File: src/rtl/tnn_operand_sequencer_if.sv
// Operand-stream and decision handshake bundle for tnn_operand_sequencer.
//   s_valid/s_ready/s_data/s_last : upstream operand beats (sequencer is sink)
//   m_valid/m_ready/m_data        : downstream 1-bit decision (sequencer is source)
// master: the upstream/downstream environment; slave: the sequencer itself.
interface tnn_operand_sequencer_if #(
  parameter int unsigned OP_W = 3
);
  logic            s_valid;
  logic            s_ready;
  logic [OP_W-1:0] s_data;
  logic            s_last;
  logic            m_valid;
  logic            m_ready;
  logic            m_data;

  modport master (
    output s_valid, s_data, s_last, m_ready,
    input  s_ready, m_valid, m_data
  );

  modport slave (
    input  s_valid, s_data, s_last, m_ready,
    output s_ready, m_valid, m_data
  );
endinterface

File: src/rtl/tnn_operand_sequencer.sv
// Assembles a 5-beat operand frame for the ternary-neuron comparator core, holds it on
// input_a..input_e while the core settles, captures cgp_out and returns it downstream.
// Ports:
//   clk, rst_n          clock, async active-low reset
//   bus (slave)         operand stream in, decision out (valid/ready)
//   input_a..input_e    registered operand slots driven to the core
//   cgp_out             core decision (combinational from the slots)
//   frame_cnt           decisions accepted downstream, wrapping
//   err_short/err_long  sticky frame-length errors, cleared by clr_err
module tnn_operand_sequencer #(
  parameter int unsigned OP_W        = 3,
  parameter int unsigned EVAL_CYCLES = 1,
  parameter int unsigned CNT_W       = 16
) (
  input  logic                   clk,
  input  logic                   rst_n,
  tnn_operand_sequencer_if.slave bus,
  output logic [OP_W-1:0]        input_a,
  output logic [OP_W-1:0]        input_b,
  output logic [OP_W-1:0]        input_c,
  output logic [OP_W-1:0]        input_d,
  output logic [OP_W-1:0]        input_e,
  input  logic                   cgp_out,
  output logic [CNT_W-1:0]       frame_cnt,
  output logic                   err_short,
  output logic                   err_long,
  input  logic                   clr_err
);

  typedef enum logic [1:0] {StFill, StDrain, StEval, StOut} state_e;

  localparam logic [3:0] EvalLoad = 4'(EVAL_CYCLES);

  state_e          r_state;
  logic [2:0]      r_beat;
  logic [3:0]      r_settle;
  logic [OP_W-1:0] r_slot [5];
  logic            r_s_ready;
  logic            r_m_valid;
  logic            r_m_data;
  logic [CNT_W-1:0] r_frame_cnt;
  logic            r_err_short;
  logic            r_err_long;

  logic w_beat;
  logic w_xfer;

  assign w_beat = bus.s_valid & r_s_ready;
  assign w_xfer = r_m_valid & bus.m_ready;

  always_ff @(posedge clk or negedge rst_n) begin
    if (!rst_n) begin
      r_state     <= StFill;
      r_beat      <= 3'd0;
      r_settle    <= 4'd0;
      for (int i = 0; i < 5; i++) r_slot[i] <= '0;
      r_s_ready   <= 1'b0;
      r_m_valid   <= 1'b0;
      r_m_data    <= 1'b0;
      r_frame_cnt <= '0;
      r_err_short <= 1'b0;
      r_err_long  <= 1'b0;
    end else begin
      // Clear first so that a same-cycle error set below takes priority.
      if (clr_err) begin
        r_err_short <= 1'b0;
        r_err_long  <= 1'b0;
      end
      unique case (r_state)
        StFill: begin
          r_s_ready <= 1'b1;
          if (w_beat) begin
            if (r_beat < 3'd4) begin
              if (bus.s_last) begin
                // Short frame: drop it entirely, no decision.
                r_err_short <= 1'b1;
                for (int i = 0; i < 5; i++) r_slot[i] <= '0;
                r_beat <= 3'd0;
              end else begin
                r_slot[r_beat[1:0]] <= bus.s_data;
                r_beat              <= r_beat + 3'd1;
              end
            end else begin
              r_slot[4] <= bus.s_data;
              if (bus.s_last) begin
                r_state   <= StEval;
                r_settle  <= EvalLoad;
                r_s_ready <= 1'b0;
              end else begin
                r_err_long <= 1'b1;
                r_state    <= StDrain;
              end
            end
          end
        end
        StDrain: begin
          r_s_ready <= 1'b1;
          if (w_beat && bus.s_last) begin
            r_state   <= StEval;
            r_settle  <= EvalLoad;
            r_s_ready <= 1'b0;
          end
        end
        StEval: begin
          // Frame is held EVAL_CYCLES+1 cycles before the decision is sampled.
          if (r_settle == 4'd0) begin
            r_m_data  <= cgp_out;
            r_m_valid <= 1'b1;
            r_state   <= StOut;
          end else begin
            r_settle <= r_settle - 4'd1;
          end
        end
        StOut: begin
          if (w_xfer) begin
            r_m_valid   <= 1'b0;
            r_frame_cnt <= r_frame_cnt + 1'b1;
            r_beat      <= 3'd0;
            r_state     <= StFill;
            r_s_ready   <= 1'b1;
          end
        end
        default: r_state <= StFill;
      endcase
    end
  end

  assign bus.s_ready = r_s_ready;
  assign bus.m_valid = r_m_valid;
  assign bus.m_data  = r_m_data;
  assign input_a     = r_slot[0];
  assign input_b     = r_slot[1];
  assign input_c     = r_slot[2];
  assign input_d     = r_slot[3];
  assign input_e     = r_slot[4];
  assign frame_cnt   = r_frame_cnt;
  assign err_short   = r_err_short;
  assign err_long    = r_err_long;

endmodule

File: src/flat_wrapper.sv
// flat-port wrapper written by rule: the top's interface ports become plain ports
module tnn_operand_sequencer_flat 
#(
  parameter int unsigned OP_W        = 3,
  parameter int unsigned EVAL_CYCLES = 1,
  parameter int unsigned CNT_W       = 16
)
  (clk, rst_n, input_a, input_b, input_c, input_d, input_e, cgp_out, frame_cnt, err_short, err_long, clr_err, bus_s_valid, bus_s_data, bus_s_last, bus_m_ready, bus_s_ready, bus_m_valid, bus_m_data);
  tnn_operand_sequencer_if #(.OP_W(OP_W)) bus_i ();
  input  logic clk;
  input  logic rst_n;
  output logic [OP_W-1:0] input_a;
  output logic [OP_W-1:0] input_b;
  output logic [OP_W-1:0] input_c;
  output logic [OP_W-1:0] input_d;
  output logic [OP_W-1:0] input_e;
  input  logic cgp_out;
  output logic [CNT_W-1:0] frame_cnt;
  output logic err_short;
  output logic err_long;
  input  logic clr_err;
  input wire logic [$bits(bus_i.s_valid)-1:0] bus_s_valid;
  input wire logic [$bits(bus_i.s_data)-1:0] bus_s_data;
  input wire logic [$bits(bus_i.s_last)-1:0] bus_s_last;
  input wire logic [$bits(bus_i.m_ready)-1:0] bus_m_ready;
  output wire logic [$bits(bus_i.s_ready)-1:0] bus_s_ready;
  output wire logic [$bits(bus_i.m_valid)-1:0] bus_m_valid;
  output wire logic [$bits(bus_i.m_data)-1:0] bus_m_data;
  assign bus_i.s_valid = bus_s_valid;
  assign bus_i.s_data = bus_s_data;
  assign bus_i.s_last = bus_s_last;
  assign bus_i.m_ready = bus_m_ready;
  assign bus_s_ready = bus_i.s_ready;
  assign bus_m_valid = bus_i.m_valid;
  assign bus_m_data = bus_i.m_data;
  tnn_operand_sequencer #(.OP_W(OP_W), .EVAL_CYCLES(EVAL_CYCLES), .CNT_W(CNT_W)) u_core (.clk(clk), .rst_n(rst_n), .bus(bus_i), .input_a(input_a), .input_b(input_b), .input_c(input_c), .input_d(input_d), .input_e(input_e), .cgp_out(cgp_out), .frame_cnt(frame_cnt), .err_short(err_short), .err_long(err_long), .clr_err(clr_err));
endmodule
File: config.mk
export PLATFORM = asap7
export DESIGN_NAME = tnn_operand_sequencer_flat
export DESIGN_NICKNAME = d
export VERILOG_FILES = /design/src/rtl/tnn_operand_sequencer_if.sv /design/src/rtl/tnn_operand_sequencer.sv /design/src/flat_wrapper.sv
export SDC_FILE = /design/constraint.sdc
export NUM_CORES = 1
export LEC_CHECK = 0
export BUFFER_PORTS_ARGS = -buffer_cell BUFx4_ASAP7_75t_R
export CAP_MARGIN = 40
export CORE_UTILIZATION = 30
export CORNER = TC
export CTS_CLUSTER_SIZE = 20
export DETAILED_ROUTE_END_ITERATION = 12
export GPL_TIMING_DRIVEN = 0
export SYNTH_ARGS = -nofsm -noshare
export SYNTH_HDL_FRONTEND = slang
export SYNTH_SLANG_ARGS = --single-unit
File: constraint.sdc
# times in ps, capacitances in fF
create_clock -name clk -period 560 [get_ports clk]
set_input_delay 56 -clock clk [delete_from_list [all_inputs] [get_ports clk]]
set_output_delay 56 -clock clk [all_outputs]
set_load 1 [all_outputs]
# After elaboration in Yosys (flattened, before gate mapping)

Index checks and enable logic that the tools add are counted.

Register bits after elaboration: 45
Input port bits: 10
Output and inout port bits: 36
Word-level logic and storage cells: 93

Add/sub/neg operators: 3
$lt $le $gt $ge: 3
Equal/unequal tests: 11
Multiplexer cells: 42
Bitwise gates (word level): 3
Reduce and logical (&&, ||, !) cells: 17

Operators with widths:

| operator                                                                 | number |
|---|---|
| 4-bit 2-to-1 mux                                                         | 5 |
| 3-bit 2-to-1 mux                                                         | 6 |
| 1-bit 2-to-1 mux                                                         | 17 |
| 16-bit by 1-bit adder with 16-bit output (second input constant)         | 1 |
| 15-bit bitwise mux                                                       | 1 |
| 15-bit 2-to-1 mux                                                        | 1 |
| 2-bit 2-to-1 mux                                                         | 6 |
| 4-bit case mux with 3 select lines                                       | 1 |
| 2-bit by 1-bit inequality test with 1-bit output (second input constant) | 5 |
| 3-bit demux with 3-bit select                                            | 1 |
| 2-bit case mux with 4 select lines                                       | 1 |
| 2-bit AND reduction                                                      | 4 |
| 2-bit inequality test (second input constant)                            | 3 |
| 3-bit case mux with 2 select lines                                       | 1 |
| 3-bit AND reduction                                                      | 2 |
| 6-bit AND reduction                                                      | 1 |
| 3-bit nonzero test                                                       | 2 |
| 5-bit AND reduction                                                      | 1 |
| 2-bit equality test (second input constant)                              | 2 |
| 3-bit by 4-bit >= comparator with 1-bit output (second input constant)   | 1 |
| 4-bit zero test                                                          | 1 |
| 4-bit AND reduction                                                      | 1 |
| 2-bit nonzero test                                                       | 2 |
| 4-bit by 1-bit subtractor with 4-bit output (second input constant)      | 1 |
| 10 further kinds                                                         | 12 |

# Longest topological paths before layout

Word-level depth: 8
Gate-level depth with buffers: 6
Depth with buffers taken out: 4

# Least setup slack after synthesis

Ideal clock, no wire load.

Path kind: register -> register
From: reg u_core.r_state[1]
To: reg u_core.r_frame_cnt[12], in the netlist u_core.frame_cnt[12]
Library setup time: 25.3 ps
Arrival: 233.1 ps
Data required time: 534.7 ps
Setup slack: 301.6 ps
Cell stages (with the launch flop): 7
Buffers on the path: 2
Clock period less this slack: 258.4 ps
Path through: DFFASRHQNx1 BUFx6f OR2x2 OR4x1 BUFx6f OR5x1 XNOR2x1

Word-level cells in the longest chain between the ends: 2

RTL lines:

| item                                 | RTL line                     | text |
|---|---|---|
| from (decl)                          | tnn_operand_sequencer.sv:34  | `state_e r_state;` |
| from (signal assigned)               | tnn_operand_sequencer.sv:53  | `r_state <= StFill;` |
| from (signal assigned)               | tnn_operand_sequencer.sv:86  | `r_state <= StEval;` |
| from (signal assigned)               | tnn_operand_sequencer.sv:91  | `r_state <= StDrain;` |
| 2-bit equality test                  | tnn_operand_sequencer.sv:69  | `unique case (r_state)` |
| 2-bit AND reduction (no source line) | -                            |  |
| to (signal assigned)                 | tnn_operand_sequencer.sv:117 | `r_frame_cnt <= r_frame_cnt + 1'b1;` |
| to (decl)                            | tnn_operand_sequencer.sv:41  | `logic [CNT_W-1:0] r_frame_cnt;` |

Every way passes these cells.
A chain may end at the register's enable or synchronous reset.

# Worst setup path after layout

From: reg u_core.r_frame_cnt[3], in the netlist u_core.frame_cnt[3]
To: reg u_core.r_frame_cnt[12], in the netlist u_core.frame_cnt[12]

Word-level cells in the longest chain between the ends: 1

RTL lines:

| item                                     | RTL line |
|---|---|
| 16-bit by 1-bit adder with 16-bit output | tnn_operand_sequencer.sv:117 |

Every way passes these cells.

==> metrics.txt <==
Power Density 9009 nW/um^2; clock sink count 45; row count 38; Die X 12.37 um; residual DRC count 0; Worst path max stage delay 81 ps; remaining antenna violation count 0; maximum clock rate 3.646 GHz; IO Port Bufs 45; starting density of the core 30.50%; Final Setup Violations 0; CTS tree done; share of the synthesized area in the top cell type 52.85%; Crit Path Category flop to flop; post-CTS setup buffer count 0; DIE HEIGHT 12.37 um; Pre-antenna DRT Iters 2; distinct cell type count after synthesis 29; DPL Wire Length 468.5 um; WL/cell 1.600 um; Final WS setup 285.8 ps; Vias/cell 5.738; most common cell after layout, fill and taps aside INVx1; total congestion overflow 0; CP cell instances OR3x1 > OR4x1 > BUFx6f > OR5x1 > XNOR2x1; Leak Pwr 27.52 nW; sequential area share after synthesis 52.85%; RSZ-0062 raised after global routing no; Relative slew margins 65.73%; final hold vios 0; io pins 46; Post-Syn Instances 213; Placed Cells 378; setup TNS 0 ps; Die Outline Area 153.1 sq um; pre-CTS setup slack 290.7 ps; area leader, netlist DFFASRHQNx1; Clock Skews 6.788 ps; final wirelength 616 um; clock slew at reported path FFs 41 ps; final core utilization 39.36%; H-tree lvl count 2; layout cell share with drive strength beyond 1 25.89%; ANT cells 0; M2 WL 245 um; PostCTS Resize Cnt 0; CP arrival 310 ps; Tcrit/Tclk final 48.97%; worst hold slack 8.624 ps; Avg Inst Size Synth 0.1515 sq um; CTS max path bufs 2; Cell Area, Synth 32.28 sq um; total CTS buffers 5; 1st-iter DRT viols 42; Vias 2209; asr flop ratio synth 100.0%; Hold Crit Class input port to flop; Syn-to-layout area delta 29.04%; Synth Warn # 1; Slew Limit Fails 0; Core Box Area 105.8 sq um; outcome complete, no violations; Final Total Pwr 0.3753 mW; Final Instance Area 41.66 sq um; ranking of synthesized cells by area DFFASRHQNx1, INVx1, AO32x1, XNOR2x1, OR3x1; IR drop worst, VDD 2117 uV; Top FF cell, synth DFFASRHQNx1; GR Util All Layers 5.183%; register bit count reported by yosys 45; later-pin clock latency in the skew report 56 ps; data required time of the worst path 596 ps; pin count of the biggest net entering global routing 46; CP Max Fanout 10; hold-fix buffer count after cts 0; global-route wire length before repair 1.011 mm; CP Launch Type flop; routability cong. 0.5403; CP Capture Type flop; vias in the first global route 2162; clock root buffer BUFx2; min cycle time layout 274.2 ps; Nets 319; CP max-delay cell DFFASRHQNx1; most frequent cells in the layout INVx1, BUFx4, DFFASRHQNx1, TIEHIx1; M4 WL 57 um; max-cap violation count 0; Placed Instance Area 41.01 sq um; M3 WL 285 um; worst-margin pin slew 109.7 ps; Post-Layout Cell Count 385
[Yosys cell counts, types with 3 or more instances]
master / count
OA21x2: 3
AND2x2: 7
OR3x1: 13
DFFASRHQNx1: 45
BUFx6f: 3
AO22x1: 4
NOR2x1: 7
AND4x1: 3
OAI21x1: 5
OR2x2: 3
AND3x1: 4
XNOR2x2: 6
OR4x1: 8
XNOR2x1: 7
OR5x1: 4
AO21x1: 11
NAND2x1: 4
AO32x1: 13
INVx1: 49
OA211x2: 3
[layer usage]
| layer | vias to the layer above | share of wire (%) | track usage, % |
|---|---|---|---|
| M1 | 854 | - | - |
| M2 | 1235 | 40 | 11.84 |
| M3 | 98 | 46 | 9.528 |
| M4 | 22 | 9.3 | 2.263 |
| M5 | 0 | 4.5 | 2.014 |
| M6 | 0 | 0 | 0 |
| M7 | - | 0 | 0 |
[sequential cells by signal, indices dropped and copies added, names as in the netlist]
signal / flops
u_core.bus.m_data: 1
u_core.bus.m_valid: 1
u_core.bus.s_ready: 1
u_core.err_long: 1
u_core.err_short: 1
u_core.frame_cnt: 16
u_core.input_a: 3
u_core.input_b: 3
u_core.input_c: 3
u_core.input_d: 3
u_core.input_e: 3
u_core.r_beat: 3
u_core.r_settle: 4
u_core.r_state: 2
[worst max-delay path, delay by kind of cell (launching register included)]
kind | cells | cell delay (ps)
xor gates and xnor gates | 1 | 14
buffers and inverters | 1 | 23
DFF | 1 | 81
and+or+nand+nor | 3 | 134
[logic make-up (layout without fill, tap and decap cells)]
| kind of cell | count (synthesis) | count (layout) | synth area share, % |
|---|---|---|---|
| and+or+nand+nor | 56 | 56 | 16.58 |
| buffers and inverters | 55 | 107 | 8.717 |
| DFF | 45 | 45 | 52.85 |
| AOI/OAI and AO/OA | 43 | 43 | 14.95 |
| xor gates and xnor gates | 13 | 13 | 6.775 |
| other | 1 | 45 | 0.1355 |
[cell type report]
cell class | instances | area, sq um
Buffer | 6 | 0.6707
Clock buffer | 6 | 0.5686
Clock inverter | 1 | 0.07290
Fill cell | 571 | 64.17
Inverter | 49 | 2.143
Multi-Input combinational cell | 112 | 12.36
Sequential cell | 45 | 17.06
Tap cell | 76 | 2.216
Tie cell | 45 | 1.968
Timing Repair Buffer | 45 | 4.593
[worst paths after layout]
check	from	slack, ps	to	cells after the start
worst max-delay path	u_core.frame_cnt[3]	286	u_core.frame_cnt[12]	5
worst min-delay path	clr_err	9	u_core.err_short	2
worst max register to register	u_core.frame_cnt[3]	286	u_core.frame_cnt[12]	5
worst min register to register	u_core.err_short	55	u_core.err_short	1
max in group asynchronous	rst_n	515	u_core.frame_cnt[0]	1
min in group asynchronous	rst_n	14	u_core.input_e[1]	1
[power breakdown]
part | switching [mW] | internal (mW)
registers | 0.0234 | 0.124
clock network | 0.0303 | 0.0174
logic | 0.0834 | 0.0969
total | 0.137 | 0.238
Power figures use the tool's default switching activity.
